===== src/rtl/wb_mon_pkg.sv =====
// Shared types for the Wishbone pipelined pass-through monitor:
// FSM state encoding and bit positions of the violation vector.
package wb_mon_pkg;

    typedef enum logic [1:0] {
        ST_RESET  = 2'd0,
        ST_IDLE   = 2'd1,
        ST_ACTIVE = 2'd2
    } mon_state_e;

    localparam int V_REQ  = 0;
    localparam int V_RSP  = 1;
    localparam int V_RDAT = 2;
    localparam int V_OVF  = 3;
    localparam int V_UNF  = 4;
    localparam int N_VIOL = 5;

endpackage


===== src/rtl/wb_mon_fifo.sv =====
// DEPTH x 1-bit FIFO holding the write-enable of each outstanding access.
// flush_i empties it immediately; a pop of an empty FIFO is ignored.
module wb_mon_fifo #(
    parameter int DEPTH = 4
) (
    input  logic                   clk_i,
    input  logic                   async_rst_i,
    input  logic                   flush_i,
    input  logic                   push_i,
    input  logic                   pop_i,
    input  logic                   din_i,
    output logic                   dout_o,
    output logic                   full_o,
    output logic                   empty_o,
    output logic [$clog2(DEPTH):0] count_o
);
    localparam int AW = $clog2(DEPTH);
    localparam int CW = AW + 1;

    logic [DEPTH-1:0] mem_q;
    logic [AW-1:0]    wr_ptr_q;
    logic [AW-1:0]    rd_ptr_q;
    logic [CW-1:0]    count_q;
    logic             do_push;
    logic             do_pop;

    assign empty_o = (count_q == '0);
    assign full_o  = (count_q == CW'(DEPTH));
    assign count_o = count_q;
    assign dout_o  = mem_q[rd_ptr_q];

    // A push into a full FIFO is accepted only when the head leaves in the same cycle.
    assign do_pop  = pop_i & ~empty_o;
    assign do_push = push_i & (~full_o | do_pop);

    always_ff @(posedge clk_i or posedge async_rst_i) begin
        if (async_rst_i) begin
            mem_q    <= '0;
            wr_ptr_q <= '0;
            rd_ptr_q <= '0;
            count_q  <= '0;
        end else if (flush_i) begin
            wr_ptr_q <= '0;
            rd_ptr_q <= '0;
            count_q  <= '0;
        end else begin
            if (do_push) begin
                mem_q[wr_ptr_q] <= din_i;
                wr_ptr_q        <= wr_ptr_q + AW'(1);
            end
            if (do_pop) begin
                rd_ptr_q <= rd_ptr_q + AW'(1);
            end
            if (do_push && !do_pop) begin
                count_q <= count_q + CW'(1);
            end else if (do_pop && !do_push) begin
                count_q <= count_q - CW'(1);
            end
        end
    end

endmodule


===== src/rtl/wb_pipe_pass_monitor.sv =====
// Passive monitor comparing the initiator and target sides of a Wishbone
// pipelined pass-through; raises sticky flags and a saturating event count.
//
// state     | meaning
// ----------+-----------------------------------------------------------
// ST_RESET  | one cycle after any reset; tracking and checks suppressed
// ST_IDLE   | no accesses outstanding
// ST_ACTIVE | at least one access issued and not yet completed/flushed
module wb_pipe_pass_monitor
    import wb_mon_pkg::*;
#(
    parameter int ADR_WIDTH  = 16,
    parameter int DAT_WIDTH  = 16,
    parameter int SEL_WIDTH  = 2,
    parameter int TGA_WIDTH  = 1,
    parameter int TGC_WIDTH  = 1,
    parameter int TGRD_WIDTH = 1,
    parameter int TGWD_WIDTH = 1,
    parameter int DEPTH      = 4,
    parameter int CNT_WIDTH  = 8
) (
    input  logic                   clk_i,
    input  logic                   async_rst_i,
    input  logic                   sync_rst_i,
    input  logic                   mon_en_i,
    input  logic                   clr_i,
    input  logic                   itr_cyc_i,
    input  logic                   itr_stb_i,
    input  logic                   itr_we_i,
    input  logic                   itr_lock_i,
    input  logic [SEL_WIDTH-1:0]   itr_sel_i,
    input  logic [ADR_WIDTH-1:0]   itr_adr_i,
    input  logic [DAT_WIDTH-1:0]   itr_dat_i,
    input  logic [TGA_WIDTH-1:0]   itr_tga_i,
    input  logic [TGC_WIDTH-1:0]   itr_tgc_i,
    input  logic [TGWD_WIDTH-1:0]  itr_tgd_i,
    input  logic                   itr_ack_o,
    input  logic                   itr_err_o,
    input  logic                   itr_rty_o,
    input  logic                   itr_stall_o,
    input  logic [DAT_WIDTH-1:0]   itr_dat_o,
    input  logic [TGRD_WIDTH-1:0]  itr_tgd_o,
    input  logic                   tgt_cyc_o,
    input  logic                   tgt_stb_o,
    input  logic                   tgt_we_o,
    input  logic                   tgt_lock_o,
    input  logic [SEL_WIDTH-1:0]   tgt_sel_o,
    input  logic [ADR_WIDTH-1:0]   tgt_adr_o,
    input  logic [DAT_WIDTH-1:0]   tgt_dat_o,
    input  logic [TGA_WIDTH-1:0]   tgt_tga_o,
    input  logic [TGC_WIDTH-1:0]   tgt_tgc_o,
    input  logic [TGWD_WIDTH-1:0]  tgt_tgd_o,
    input  logic                   tgt_ack_i,
    input  logic                   tgt_err_i,
    input  logic                   tgt_rty_i,
    input  logic                   tgt_stall_i,
    input  logic [DAT_WIDTH-1:0]   tgt_dat_i,
    input  logic [TGRD_WIDTH-1:0]  tgt_tgd_i,
    output logic                   err_req_o,
    output logic                   err_rsp_o,
    output logic                   err_rdat_o,
    output logic                   err_ovf_o,
    output logic                   err_unf_o,
    output logic [CNT_WIDTH-1:0]   mismatch_cnt_o,
    output logic [$clog2(DEPTH):0] outstanding_o,
    output logic                   busy_o
);
    mon_state_e              state_q;
    mon_state_e              state_d;
    logic                    live;
    logic                    chk_en;
    logic                    req;
    logic                    rsp;
    logic                    push;
    logic                    pop;
    logic                    flush;
    logic                    full;
    logic                    empty;
    logic                    head_we;
    logic [$clog2(DEPTH):0]  count;
    logic [N_VIOL-1:0]       viol;
    logic [N_VIOL-1:0]       flags_q;
    logic [CNT_WIDTH-1:0]    cnt_q;

    assign req = mon_en_i & itr_cyc_i & itr_stb_i & ~itr_stall_o;
    assign rsp = itr_ack_o | itr_err_o | itr_rty_o;

    always_ff @(posedge clk_i or posedge async_rst_i) begin
        if (async_rst_i) begin
            state_q <= ST_RESET;
        end else if (sync_rst_i) begin
            state_q <= ST_RESET;
        end else begin
            state_q <= state_d;
        end
    end

    always_comb begin
        state_d = state_q;
        case (state_q)
            ST_RESET:  state_d = ST_IDLE;
            ST_IDLE:   if (req) state_d = ST_ACTIVE;
            ST_ACTIVE: if (!itr_cyc_i || (empty && !req)) state_d = ST_IDLE;
            default:   state_d = ST_RESET;
        endcase
    end

    always_comb begin
        live   = (state_q != ST_RESET) && !sync_rst_i;
        chk_en = live && mon_en_i;
    end

    // Dropping CYC abandons every outstanding access; this is legal, not a violation.
    assign flush = sync_rst_i | (live & ~itr_cyc_i);
    assign pop   = live & rsp & ~empty;
    assign push  = live & req;

    wb_mon_fifo #(.DEPTH(DEPTH)) u_fifo (
        .clk_i       (clk_i),
        .async_rst_i (async_rst_i),
        .flush_i     (flush),
        .push_i      (push),
        .pop_i       (pop),
        .din_i       (itr_we_i),
        .dout_o      (head_we),
        .full_o      (full),
        .empty_o     (empty),
        .count_o     (count)
    );

    always_comb begin
        viol = '0;
        if (chk_en) begin
            if ((tgt_cyc_o & tgt_stb_o) != (itr_cyc_i & itr_stb_i)) viol[V_REQ] = 1'b1;
            if (req && ((tgt_we_o != itr_we_i) || (tgt_lock_o != itr_lock_i) ||
                        (tgt_sel_o != itr_sel_i) || (tgt_adr_o != itr_adr_i) ||
                        (tgt_tga_o != itr_tga_i) || (tgt_tgc_o != itr_tgc_i) ||
                        (tgt_stall_i != itr_stall_o))) viol[V_REQ] = 1'b1;
            if (req && itr_we_i && ((tgt_dat_o != itr_dat_i) || (tgt_tgd_o != itr_tgd_i)))
                viol[V_REQ] = 1'b1;
            if (!empty && ({itr_ack_o, itr_err_o, itr_rty_o} != {tgt_ack_i, tgt_err_i, tgt_rty_i}))
                viol[V_RSP] = 1'b1;
            if (itr_ack_o && !empty && !head_we &&
                ((itr_dat_o != tgt_dat_i) || (itr_tgd_o != tgt_tgd_i))) viol[V_RDAT] = 1'b1;
            if (req && full && !rsp) viol[V_OVF] = 1'b1;
            if (rsp && empty) viol[V_UNF] = 1'b1;
        end
    end

    // A violation in the clearing cycle survives the clear.
    always_ff @(posedge clk_i or posedge async_rst_i) begin
        if (async_rst_i) begin
            flags_q <= '0;
            cnt_q   <= '0;
        end else if (sync_rst_i) begin
            flags_q <= '0;
            cnt_q   <= '0;
        end else if (clr_i) begin
            flags_q <= viol;
            cnt_q   <= CNT_WIDTH'(|viol);
        end else begin
            flags_q <= flags_q | viol;
            if ((|viol) && (cnt_q != '1)) cnt_q <= cnt_q + CNT_WIDTH'(1);
        end
    end

    assign err_req_o      = flags_q[V_REQ];
    assign err_rsp_o      = flags_q[V_RSP];
    assign err_rdat_o     = flags_q[V_RDAT];
    assign err_ovf_o      = flags_q[V_OVF];
    assign err_unf_o      = flags_q[V_UNF];
    assign mismatch_cnt_o = cnt_q;
    assign outstanding_o  = count;
    assign busy_o         = (count != '0);

endmodule


===== config.mk =====
export PLATFORM = asap7
export DESIGN_NAME = wb_pipe_pass_monitor
export DESIGN_NICKNAME = d
export VERILOG_FILES = /design/src/rtl/wb_mon_pkg.sv /design/src/rtl/wb_mon_fifo.sv /design/src/rtl/wb_pipe_pass_monitor.sv
export SDC_FILE = /design/constraint.sdc
export NUM_CORES = 1
export LEC_CHECK = 0
export ABC_AREA = 1
export BUFFER_PORTS_ARGS = -buffer_cell BUFx3_ASAP7_75t_R
export CAP_MARGIN = 10
export CORE_ASPECT_RATIO = 0.75
export CORE_MARGIN = 1
export CORE_UTILIZATION = 40
export CORNER = TC
export DETAILED_ROUTE_END_ITERATION = 10
export PLACE_DENSITY = 0.75
export SETUP_SLACK_MARGIN = 10.0
export SLEW_MARGIN = 15
export SYNTH_ARGS = -nofsm -noshare
export SYNTH_HDL_FRONTEND = slang
export SYNTH_SLANG_ARGS = --single-unit
export TNS_END_PERCENT = 100

===== constraint.sdc =====
# times in ps, capacitances in fF
create_clock -name clk_i -period 1005 [get_ports clk_i]
set_input_delay 150.75 -clock clk_i [delete_from_list [all_inputs] [get_ports clk_i]]
set_output_delay 150.75 -clock clk_i [all_outputs]
set_load 3 [all_outputs]

# ---- Word-level counts from Yosys, hierarchy flattened
# Cells that the tools add are included.
dict set report word_totals {
  elab_cells 129
  input_bits 129
  out_inout_bits 17
  register_bits 26
}
dict set report classes {
  add_sub_neg 5
  muxes 29
  eq_ne 19
  bitwise 21
  n_reduce_logical 45
  order_cmp 3
}
# op count
set ops {}
lappend ops {{inequality test 16 bit} 3}
lappend ops {{two-way mux 8 bit} 3}
lappend ops {{logical AND 1 bit} 17}
lappend ops {{two-way mux 5 bit} 3}
lappend ops {{two-way mux 2 bit} 7}
lappend ops {{bitwise AND 1 bit} 11}
lappend ops {{logical OR 1 bit} 9}
lappend ops {{two-way mux 1 bit} 9}
lappend ops {{two-way mux 3 bit} 3}
lappend ops {{nonzero test 3 bit} 3}
lappend ops {{adder 8 x 1 -> 8 bit, second input constant} 1}
lappend ops {{zero test 1 bit} 8}
lappend ops {{inequality test 1 bit} 8}
lappend ops {{inequality test 8 bit, second input constant} 1}
lappend ops {{less-than comparator 2 x 3 -> 1 bit, second input constant} 2}
lappend ops {{inequality test 3 bit, second input constant} 2}
lappend ops {{case mux 2 bit (3 select lines)} 1}
lappend ops {{nonzero test 2 bit} 3}
lappend ops {{NOT 1 bit} 5}
lappend ops {{bitwise OR 5 bit} 1}
lappend ops {{OR reduction 5 bit} 1}
lappend ops {{adder 2 x 1 -> 2 bit, second input constant} 2}
lappend ops {{bitwise mux 4 bit} 1}
lappend ops {{bitwise OR 1 bit} 4}
lappend ops {{13 further kinds} 14}

# ---- Depth between registers and ports, before layout
# Gate-level depths: netlist of the first run.
dict set report depth {
  depth_word 16
  mapped_depth 13
  depth_no_buf 13
}

# ---- By module
# Synthesis of the first run repeated with hierarchy kept, for this count alone.
dict set report hier_totals {
  cells_unflattened 375
  hier_area_um2 47.050
}
# mod cells_per_inst n_inst seq_area_each_um2 area_per_inst_um2
set by_module_without_submodules {}
lappend by_module_without_submodules {wb_pipe_pass_monitor 291 1 5.686 36.013}
lappend by_module_without_submodules {wb_mon_fifo 84 1 4.170 11.037}

# ---- Least setup slack after synthesis of the first run
# No wires, ideal clock.
dict set report synth_timing {
  kind {input to register}
  start {input port itr_cyc_i}
  end {register u_fifo.count_q[2], in the netlist u_fifo.count_o[2]}
  cell_stages 11
  setup_time_ps 8.7
  arrival_time_ps 421.0
  path_buffers 0
  t_required_ps 996.3
  setup_slack_ps 575.3
  cell_sequence {AND2x2 > AND2x4 > NAND2x1 > INVx1 > AND2x2 > NAND2x1 > INVx1 > FAx1 > XNOR2x2 > AO21x1 > AO32x1}
}
dict set report synth_between {
  elab_chain_len 8
  word_cells_on_any_way 14
  cone_classes {mux: 2; bitwise: 8; reduce/logical: 4}
}
# item line_no
set synth_lines {}
lappend synth_lines {{from (decl)} wb_pipe_pass_monitor.sv:27} ;# input logic itr_cyc_i,
lappend synth_lines {{bitwise AND 1 bit (3 in a row)} wb_pipe_pass_monitor.sv:85} ;# assign req = mon_en_i & itr_cyc_i & itr_stb_i & ~itr_stall_o;
lappend synth_lines {{bitwise AND 1 bit} wb_pipe_pass_monitor.sv:116} ;# assign push = live & req;
lappend synth_lines {{bitwise AND 1 bit} wb_mon_fifo.sv:34} ;# assign do_push = push_i & (~full_o | do_pop);
lappend synth_lines {{logical AND 1 bit or zero test 1 bit (tied branches)} {wb_mon_fifo.sv:54, wb_mon_fifo.sv:56}}
lappend synth_lines {{two-way mux 3 bit or logical AND 1 bit (tied branches)} {wb_mon_fifo.sv:54, wb_mon_fifo.sv:56}}
lappend synth_lines {{two-way mux 3 bit or nonzero test 3 bit (tied branches)} -}
lappend synth_lines {{to (signal assigned)} wb_mon_fifo.sv:55} ;# count_q <= count_q + CW'(1);
lappend synth_lines {{to (signal assigned)} wb_mon_fifo.sv:57} ;# count_q <= count_q - CW'(1);
lappend synth_lines {{to (decl)} wb_mon_fifo.sv:23} ;# logic [CW-1:0] count_q;
# Parallel ways exist; a longest one is shown, timed or not.
# A chain may end at the register's enable or synchronous reset.

# ---- Final worst setup path of the first run
# Ends and elaborated chain as after synthesis.

==> flow_summary.yaml, run 1 <==
finish:
  syn_to_final_growth_pct: 35.03
  nNetsFinal: 697
  drive_above_1_share_pct: 40.64
  fill_cells: 627
  n_antenna_cell: 0
  fin_area_um2: 62.27
power:
  pwr-share-comb_pct: 62.2
  netSwitchingPower_mw: 0.06064
  p_leak_nw: 48.69
  power.share.sequential_pct: 25.2
  vdd_drop_max_mv: 0.7598
  netSwitchingFraction_pct: 42.48
  clkPwrFrac_pct: 12.7
  cellPowerDensity_mw_per_mm2: 2292
  power.total_mw: 0.1428
  internal-power_mw: 0.08206
synthesis:
  syn_inst: 393
  async_flop_share_pct: 100.0
  yosysTopAreaCellShare_pct: 21.37
  synth_area_per_cell_um2: 0.1173
  ys_seq_area_share_pct: 21.37
  ys_top_cells_by_area: "DFFASRHQNx1, NAND2x1, NOR2x1"
  synthesis.area_um2: 46.12
  yosys_most_used_dff: "DFFASRHQNx1"
  yosysWarnings: 1
  synth_area_leader_cell: "DFFASRHQNx1"
  synth.most_common_cell: "NAND2x1"
  synth_common_cells: "NAND2x1, INVx1, NOR2x1"
  synth_seq_cells: 26
  netlist-cell-type-count: 29
routing:
  num_vias: 3717
  wl_m2_um: 377
  first_pass_iters: 3
  via_per_inst: 5.863
  m4_length_um: 139
  drtAntennaViolNets: 0
  wl_m3_um: 432
  drt-total-wl_um: 1017
  route.detailed.wl_per_inst_um: 1.604
  drtIter0Drc: 20
  drc: 0
critical_path:
  path_class: "in2reg"
  slowest_stage: "XNOR2x2"
  crit_fanout: 4
  critPathLaunch: "itr_cyc_i"
  cp-end-kind: "flip-flop"
  r2r-end: "u_fifo.count_o[2]"
  worstPathCellList: "BUFx3 -> AND2x2 -> AND2x4 -> NAND2x1 -> INVx1 -> AND2x2 -> NAND2x1 -> INVx1 -> FAx1 -> XNOR2x2 -> AO21x1 -> AO32x1"
  r2r_cells: 10
  start_kind: "input pin"
  rrSetupSlack_ps: 646
  required_ps: 1055
  timing.rr.start: "u_fifo.count_o[0]"
  max_stage_delay_ps: 44
  critPathArrivalTime_ps: 455
hold_path:
  holdPathEnd: "flags_q[2]"
  min_path_type: "reg2reg"
  hp-start: "flags_q[2]"
  hold_depth: 1
clocking:
  cts-root-buf: "BUFx4"
  cts_tree: "done"
  cts_hold_buf: 0
  cts_sinks: 26
  clk_latency_ps: 55
  cts_setup_buffers: 0
  numCtsBuffers: 3
  htree_levels: 1
  ctsResizeCount: 0
  clk_pin_slew_worst_paths_ps: 29
  cts_buffer_depth: 2
timing:
  max_slew_margin_pct: 27.31
  setup_viol: 0
  timing.setup.tns_ps: 0
  fin_crit_sh_pct: 40.30
  worst_pin_slew_ps: 232.6
  clock_skew_ps: 3.362
  fmax_mhz: 2469
  finalCriticalPeriod_ps: 405.0
  hold_viol: 0
  final_max_slew_viol_count: 0
  rsz0062_at_grt: "no"
die:
  core-area_um2: 113.5
  die_h_um: 11.30
  initial_core_util_pct: 40.62
  pin_count: 146
  die_area_um2: 162.7
  rows: 34
  fp.dieW_um: 14.40
outcome:
  status: "completed"
global_route:
  grt-ovfl-total: 0
  grt_max_degree: 27
  track_usage_pct: 7.733
  grt_pass1_vias: 3812
  grt_pass1_wl_um: 1653
flow_run:
  maxCapViolCount: 0
placement:
  port_buffers: 145
  dpl_cell_area_um2: 61.79
  place_hpwl_um: 942.2
  place_congestion: 0.5458
final cells by class:
cell class | count | area (µm²) | area share [%]
Multi-Input combinational cell | 289 | 32.72 | 52.54
Timing Repair Buffer | 145 | 12.68 | 20.37
Sequential cell | 26 | 9.856 | 15.83
Inverter | 76 | 3.412 | 5.479
Tap cell | 68 | 1.983 | 3.184
Tie cell | 26 | 1.137 | 1.826
Clock buffer | 4 | 0.4811 | 0.7727
stage by stage:
stage / hold slack (ps) / worst slack, ps / cells / utilization, %
2_1_floorplan: 54.74 / 575.3 / 418 / -
3_3_place_gp: 56.37 / 550.1 / 630 / 54.43
3_5_place_dp: 57.89 / 543.1 / 630 / 54.43
4_1_cts: 56.76 / 601.8 / 634 / 54.85
5_1_grt: 58.29 / 587.6 / 634 / 54.85
6_report: 55.81 / 600.0 / 634 / 54.85
cell usage in the layout, fill, tap and decap left out:
cell type	netlist	layout
AND3x1	14	14
XNOR2x2	22	22
AOI22x1	12	12
NAND2x2	2	2
AO221x2	1	1
INVx1	71	71
NAND3x2	1	1
NOR2x2	2	2
OR3x1	7	7
BUFx4	0	3
INVx2	4	4
AO21x1	11	11
NOR3x1	5	5
AOI211x1	1	1
OAI22x1	7	7
INVx3	1	1
DFFASRHQNx1	26	26
AO32x1	1	1
AND2x2	12	12
OA21x2	6	6
OAI21x1	8	8
NAND2x1	72	72
BUFx3	1	145
NOR2x1	51	51
AND2x4	3	3
TIEHIx1	1	26
AOI21x1	12	12
XOR2x2	27	27
BUFx8	0	1
NAND3x1	11	11
FAx1	1	1
routing by layer:
| layer | vias to the layer above | track usage [%] | share of wire, % |
|---|---|---|---|
| M3 | 250 | 14.41 | 42 |
| M6 | 0 | 0 | 0 |
| M4 | 77 | 4.265 | 14 |
| M7 | - | 0 | 0 |
| M5 | 0 | 2.816 | 6.6 |
| M2 | 1852 | 16.55 | 37 |
| M1 | 1538 | - | - |
sequential cells by signal, indices dropped and copies added, names as in the netlist:
signal / cells
u_fifo.count_o: 3
flags_q: 5
mismatch_cnt_o: 8
state_q: 2
u_fifo.mem_q: 4
u_fifo.rd_ptr_q: 2
u_fifo.wr_ptr_q: 2
worst max-delay path by stage:
stage | endpoint | slack [ps] | cells after the start
3_3_place_gp | u_fifo.count_o[2] | 550 | 12
2_1_floorplan | u_fifo.count_o[2] | 575 | 11
4_1_cts | u_fifo.count_o[2] | 602 | 12
6_report | u_fifo.count_o[2] | 600 | 12
5_1_grt | u_fifo.count_o[2] | 588 | 12
3_5_place_dp | u_fifo.count_o[2] | 543 | 12
critical path, delay by kind of cell:
family,cells,cell delay (ps)
and+or+nand+nor,5,121
adders and majority gates,1,25
AOI/OAI and AO/OA,2,53
buffers and inverters,3,59
xor gates and xnor gates,1,44
cell families after synthesis:
| group | after synthesis | share of synthesized area, % |
|---|---|---|
| buffers and inverters | 77 | 7.588 |
| AOI/OAI and AO/OA | 59 | 15.46 |
| adders and majority gates | 1 | 0.4426 |
| DFF | 26 | 21.37 |
| and+or+nand+nor | 180 | 38.00 |
| xor gates and xnor gates | 49 | 17.04 |
| other | 1 | 0.09485 |
power by group through the flow:
stage / logic (mW) / clock network [mW] / registers (mW)
finish: 0.0887 / 0.0181 / 0.0360
global route: 0.0931 / 0.0192 / 0.0363
CTS: 0.0891 / 0.0184 / 0.0359
detailed placement: 0.0889 / 0 / 0.0366
global placement: 0.0878 / 0 / 0.0364
floorplan: 0.0639 / 0 / 0.0356
Power figures use the tool's default switching activity.
==> run 2, diff against run 1 <==
Settings changed: PLACE_DENSITY 0.75 to 0.78.
Clock period 1005 ps to 365 ps, I/O delays scaled along.
==> run 2 against run 1 <==
Against the previous run:
- sequential share of layout area is essentially flat
- wire length rose by 0.88%
- worst hold slack lost 26 ps
- global-route usage rose by 0.11 points
- clock skew is 0.42 ps higher
- combinational power increased to 2.9 times the previous value
- non-clock buffer count increased by 4
- final area up 0.28%
- critical endpoint is now mismatch_cnt_o[5]
- largest cell class unchanged
- largest power group unchanged
==> flow_summary.yaml, run 2 (synthesized netlist as in run 1, its figures left out) <==
clocking:
  ctsResizeCount: 0
  cts_buffer_depth: 2
  numCtsBuffers: 3
  cts_hold_buf: 0
  cts_sinks: 26
  cts_tree: "done"
  clk_pin_slew_worst_paths_ps: 27
  cts-root-buf: "BUFx4"
  clk_latency_ps: 54
  htree_levels: 1
  cts_setup_buffers: 0
timing:
  finalCriticalPeriod_ps: 341.1
  fmax_mhz: 2932
  worst_pin_slew_ps: 236.7
  timing.setup.tns_ps: 0
  final_max_slew_viol_count: 0
  max_slew_margin_pct: 26.02
  hold_viol: 0
  rsz0062_at_grt: "no"
  setup_viol: 0
  clock_skew_ps: 3.784
  fin_crit_sh_pct: 93.44
  holdWs_ps: 29.59
global_route:
  grt_max_degree: 27
  track_usage_pct: 7.841
  grt_pass1_vias: 3882
  grt-ovfl-total: 0
  grt_pass1_wl_um: 1687
placement:
  port_buffers: 145
  place_congestion: 0.5565
  place_hpwl_um: 940.3
routing:
  drtAntennaViolNets: 0
  via_per_inst: 5.890
  route.detailed.wl_per_inst_um: 1.611
  drc: 0
  first_pass_iters: 2
  drtIter0Drc: 47
  drt-total-wl_um: 1026
  num_vias: 3752
finish:
  layout_commonest_cell: "BUFx3"
  n_antenna_cell: 0
  syn_to_final_growth_pct: 35.41
  drive_above_1_share_pct: 40.95
  layout_common_cells: "BUFx3, NAND2x1, INVx1"
  largest_reg_flops: 8
  nNetsFinal: 701
critical_path:
  max_stage_delay_ps: 77
  worstPathCellList: "AOI21x1 -> AND2x4 -> AND3x1 -> NOR2x1 -> NAND2x1 -> AOI21x1 -> NAND3x2 -> NAND2x2 -> AND2x4 -> NOR2x2"
  path_class: "reg2reg"
  critPathArrivalTime_ps: 378
  slowest_stage: "DFFASRHQNx1"
  critical_path.top_delay_family: "simple AND/OR/NAND/NOR gates"
  path_buf_inv: 0
  cp-end-kind: "flip-flop"
  start_kind: "flip-flop"
  crit_fanout: 9
  required_ps: 402
die:
  fp.dieW_um: 14.40
  core-area_um2: 113.5
  rows: 34
  pin_count: 146
  initial_core_util_pct: 40.62
  die_area_um2: 162.7
  die_h_um: 11.30
power:
  cellPowerDensity_mw_per_mm2: 6226
  p_leak_nw: 49.08
  vdd_drop_max_mv: 2.032
hold_path:
  min_path_type: "in2reg"
flow_run:
  maxCapViolCount: 0
outcome:
  status: "completed"
run 2: final timing paths:
path,cells after the start,slack (ps),to,start
worst min-delay path,2,30,u_fifo.mem_q[3],itr_we_i
max in group asynchronous,2,271,u_fifo.wr_ptr_q[0],async_rst_i
worst max register to register,10,24,mismatch_cnt_o[5],state_q[0]
worst max-delay path,10,24,mismatch_cnt_o[5],state_q[0]
worst min register to register,1,55,flags_q[2],flags_q[2]
min in group asynchronous,2,55,mismatch_cnt_o[7],async_rst_i
run 2: through the flow:
step | total power [mW] | cells | utilization, % | area, µm² | setup WS (ps)
CTS | 0.3915 | 637 | 55.01 | 62.45 | 27.17
global route | 0.4052 | 637 | 55.01 | 62.45 | 11.57
global placement | 0.3480 | 634 | 54.74 | 62.14 | 24.68
detailed placement | 0.3522 | 634 | 54.74 | 62.14 | 14.83
finish | 0.3888 | 637 | 55.01 | 62.45 | 23.94
floorplan | 0.2738 | 418 | - | 47.21 | 20.64
run 2: cell type report:
| cell class | count | area [µm²] |
|---|---|---|
| Fill cell | 623 | 51.07 |
| Tap cell | 68 | 1.983 |
| Tie cell | 26 | 1.137 |
| Clock buffer | 3 | 0.3062 |
| Timing Repair Buffer | 149 | 13.03 |
| Inverter | 76 | 3.412 |
| Multi-Input combinational cell | 289 | 32.72 |
| Sequential cell | 26 | 9.856 |
run 2: per-layer routing:
metal  up-vias  wire [µm]  global-route usage, %
M7           -          0                      0
M2        1913        376                  16.63
M1        1545          -                      -
M3         215        440                  14.51
M4          79        128                  4.192
M5           0         81                  3.316
M6           0          0                      0
run 2: power by group:
group | leakage [nW] | total (mW) | switching (mW) | internal (mW)
registers | 4.07 | 0.0954 | 0.0150 | 0.0804
logic | 44.7 | 0.254 | 0.127 | 0.127
clock network | 0.358 | 0.0390 | 0.0239 | 0.0151
total | 49.1 | 0.389 | 0.166 | 0.222
==> run 3, diff against run 2 <==
Settings changed: HOLD_SLACK_MARGIN set to 10.0, SYNTH_HIERARCHICAL set to 1, SYNTH_MINIMUM_KEEP_SIZE set to 0.
==> run 3 against run 2 <==
Against the previous run:
- worst hold slack got worse by 13 ps
- critical endpoint is now u_fifo/count_o[2]
- combinational power rose by 7%
- highest routed layer unchanged
- sequential power fell by 11%
- die area rose by 1.7%
- largest cell class unchanged
- sequential share of layout area fell by 0.25 points
- largest power group unchanged
- critical path type unchanged
- fmax rose by 1.8%
==> flow_summary.yaml, run 3 <==
timing:
  timing.setup.tns_ps: 0
  finalCriticalPeriod_ps: 335.0
  fin_crit_sh_pct: 91.78
  fmax_mhz: 2985
  rsz0062_at_grt: "no"
  hold_viol: 0
  final_max_slew_viol_count: 0
  worst_pin_slew_ps: 133.0
  setup_viol: 0
  clock_skew_ps: 3.273
  max_slew_margin_pct: 58.43
routing:
  via_per_inst: 5.813
  drt-total-wl_um: 998
  drtAntennaViolNets: 0
  route.detailed.wl_per_inst_um: 1.612
  num_vias: 3598
  drtIter0Drc: 33
  drc: 0
  first_pass_iters: 3
placement:
  dp.cells: 613
  port_buffers: 145
  place_hpwl_um: 926.9
  place_congestion: 0.5649
global_route:
  track_usage_pct: 7.513
  grt_pass1_wl_um: 1630
  grt-ovfl-total: 0
  grt_pass1_vias: 3744
  grt_max_degree: 16
synthesis:
  synthXorXnorAreaFrac_pct: 22.50
  ys_top_cells_by_area: "DFFASRHQNx1, XOR2x2, XNOR2x2"
  synth_comb_area_leader: "simple AND/OR/NAND/NOR gates"
  async_flop_share_pct: 100.0
  netlist-cell-type-count: 32
  synth_common_cells: "INVx1, NAND2x1, NOR2x1"
  synth_area_per_cell_um2: 0.1255
  synth.most_common_cell: "INVx1"
  synthAdderAreaFrac_pct: 0
  synth_seq_cells: 26
  synth_compound_area_share_pct: 13.73
  synth-simple-area-share_pct: 35.17
  syn_inst: 375
  synth_area_leader_cell: "DFFASRHQNx1"
  yosysWarnings: 33
  yosysTopAreaCellShare_pct: 20.95
  yosys_most_used_dff: "DFFASRHQNx1"
  synthesis.area_um2: 47.05
  ys_seq_area_share_pct: 20.95
die:
  pin_count: 146
  fp.dieW_um: 14.52
  die_h_um: 11.39
  rows: 34
  core-area_um2: 114.5
  die_area_um2: 165.4
  initial_core_util_pct: 41.09
critical_path:
  required_ps: 403
  timing.rr.start: "state_q[1]"
  r2r-end: "u_fifo/count_o[2]"
  r2r_cells: 11
  path_class: "reg2reg"
  critPathArrivalTime_ps: 373
  start_kind: "flip-flop"
  crit_fanout: 4
  rrSetupSlack_ps: 30
  cp-end-kind: "flip-flop"
clocking:
  cts_sinks: 26
  htree_levels: 1
  clk_pin_slew_worst_paths_ps: 29
  clk_latency_ps: 55
  numCtsBuffers: 3
  cts-root-buf: "BUFx4"
  cts_tree: "done"
  cts_buffer_depth: 2
finish:
  drive_above_1_share_pct: 49.00
  post-route-util_pct: 55.42
  largest_reg_flops: 8
  nNetsFinal: 681
  layout_commonest_cell: "BUFx3"
  fin_cells: 619
  syn_to_final_growth_pct: 34.89
  n_antenna_cell: 0
  layout_common_cells: "BUFx3, INVx1, NAND2x1"
flow_run:
  maxCapViolCount: 0
outcome:
  status: "completed"
power:
  p_leak_nw: 50.51
  power.total_mw: 0.4082
  vdd_drop_max_mv: 2.647
  cellPowerDensity_mw_per_mm2: 6431
hold_path:
  min_path_type: "in2async"
-- run 3: stage by stage --
step	hold slack, ps	worst slack [ps]	area [µm²]
CTS	18.39	17.32	63.29
floorplan	54.83	20.83	48.11
detailed placement	57.17	9.605	62.75
finish	16.89	30.01	63.47
global route	19.72	15.24	63.47
global placement	56.73	17.38	62.75
-- run 3: worst max path at each step --
stage,from,endpoint,slack (ps),depth (start not counted)
3_3_place_gp,u_fifo/count_o[0],u_fifo/count_o[2],17,13
4_1_cts,u_fifo/count_o[0],u_fifo/count_o[2],17,13
6_report,state_q[1],u_fifo/count_o[2],30,11
2_1_floorplan,u_fifo/count_o[2],u_fifo/count_o[2],21,14
3_5_place_dp,u_fifo/count_o[1],u_fifo/count_o[2],10,13
5_1_grt,u_fifo/count_o[2],u_fifo/count_o[2],15,13
-- run 3: report_power, final --
part           total (mW)  internal (mW)  switching (mW)
clock network      0.0504         0.0242          0.0262
logic               0.273          0.130           0.143
registers          0.0849         0.0742          0.0106
total               0.408          0.229           0.180
-- run 3: logic make-up after synthesis --
logic type             count (synthesis)
AND/OR/NAND/NOR                      154
other                                  2
buffers and inverters                 72
AO/OA/AOI/OAI                         55
flip-flops                            26
XOR/XNOR                              66
-- run 3: area by class of cell --
cell class                      instances  area (µm²)
Fill cell                             588       51.04
Multi-Input combinational cell        275       33.65
Timing Repair Buffer                  151       13.21
Sequential cell                        26       9.856
Inverter                               69       3.149
Tap cell                               68       1.983
Tie cell                               26       1.137
Clock buffer                            4      0.4811
-- run 3: critical path, stage by stage (launching register included) --
cell	delay, ps
DFFASRHQNx1	67
INVx1	17
OA21x2	34
NAND3x1	26
INVx1	20
INVx1	18
AOI21x1	38
NAND2x2	21
NAND2x2	21
OAI21x1	18
AND2x2	26
NOR2x2	10
-- run 3: metal layers --
layer	wire length [µm]	vias to the layer above	part of all wire (%)	GRT usage, %
M1	-	1485	-	-
M2	364	1798	36	16.28
M3	424	244	42	13.98
M4	144	71	14	4.338
M5	64	0	6.4	2.268
M6	0	0	0	0
M7	0	-	0	0
-- run 3: what timing repair did --
item | CTS | global route
hold buffers | 0 | 0
resized for setup | 1 | 0
setup buffers | 0 | 2
setup endpoints to repair | 1 | 3
pin swaps | 0 | 1
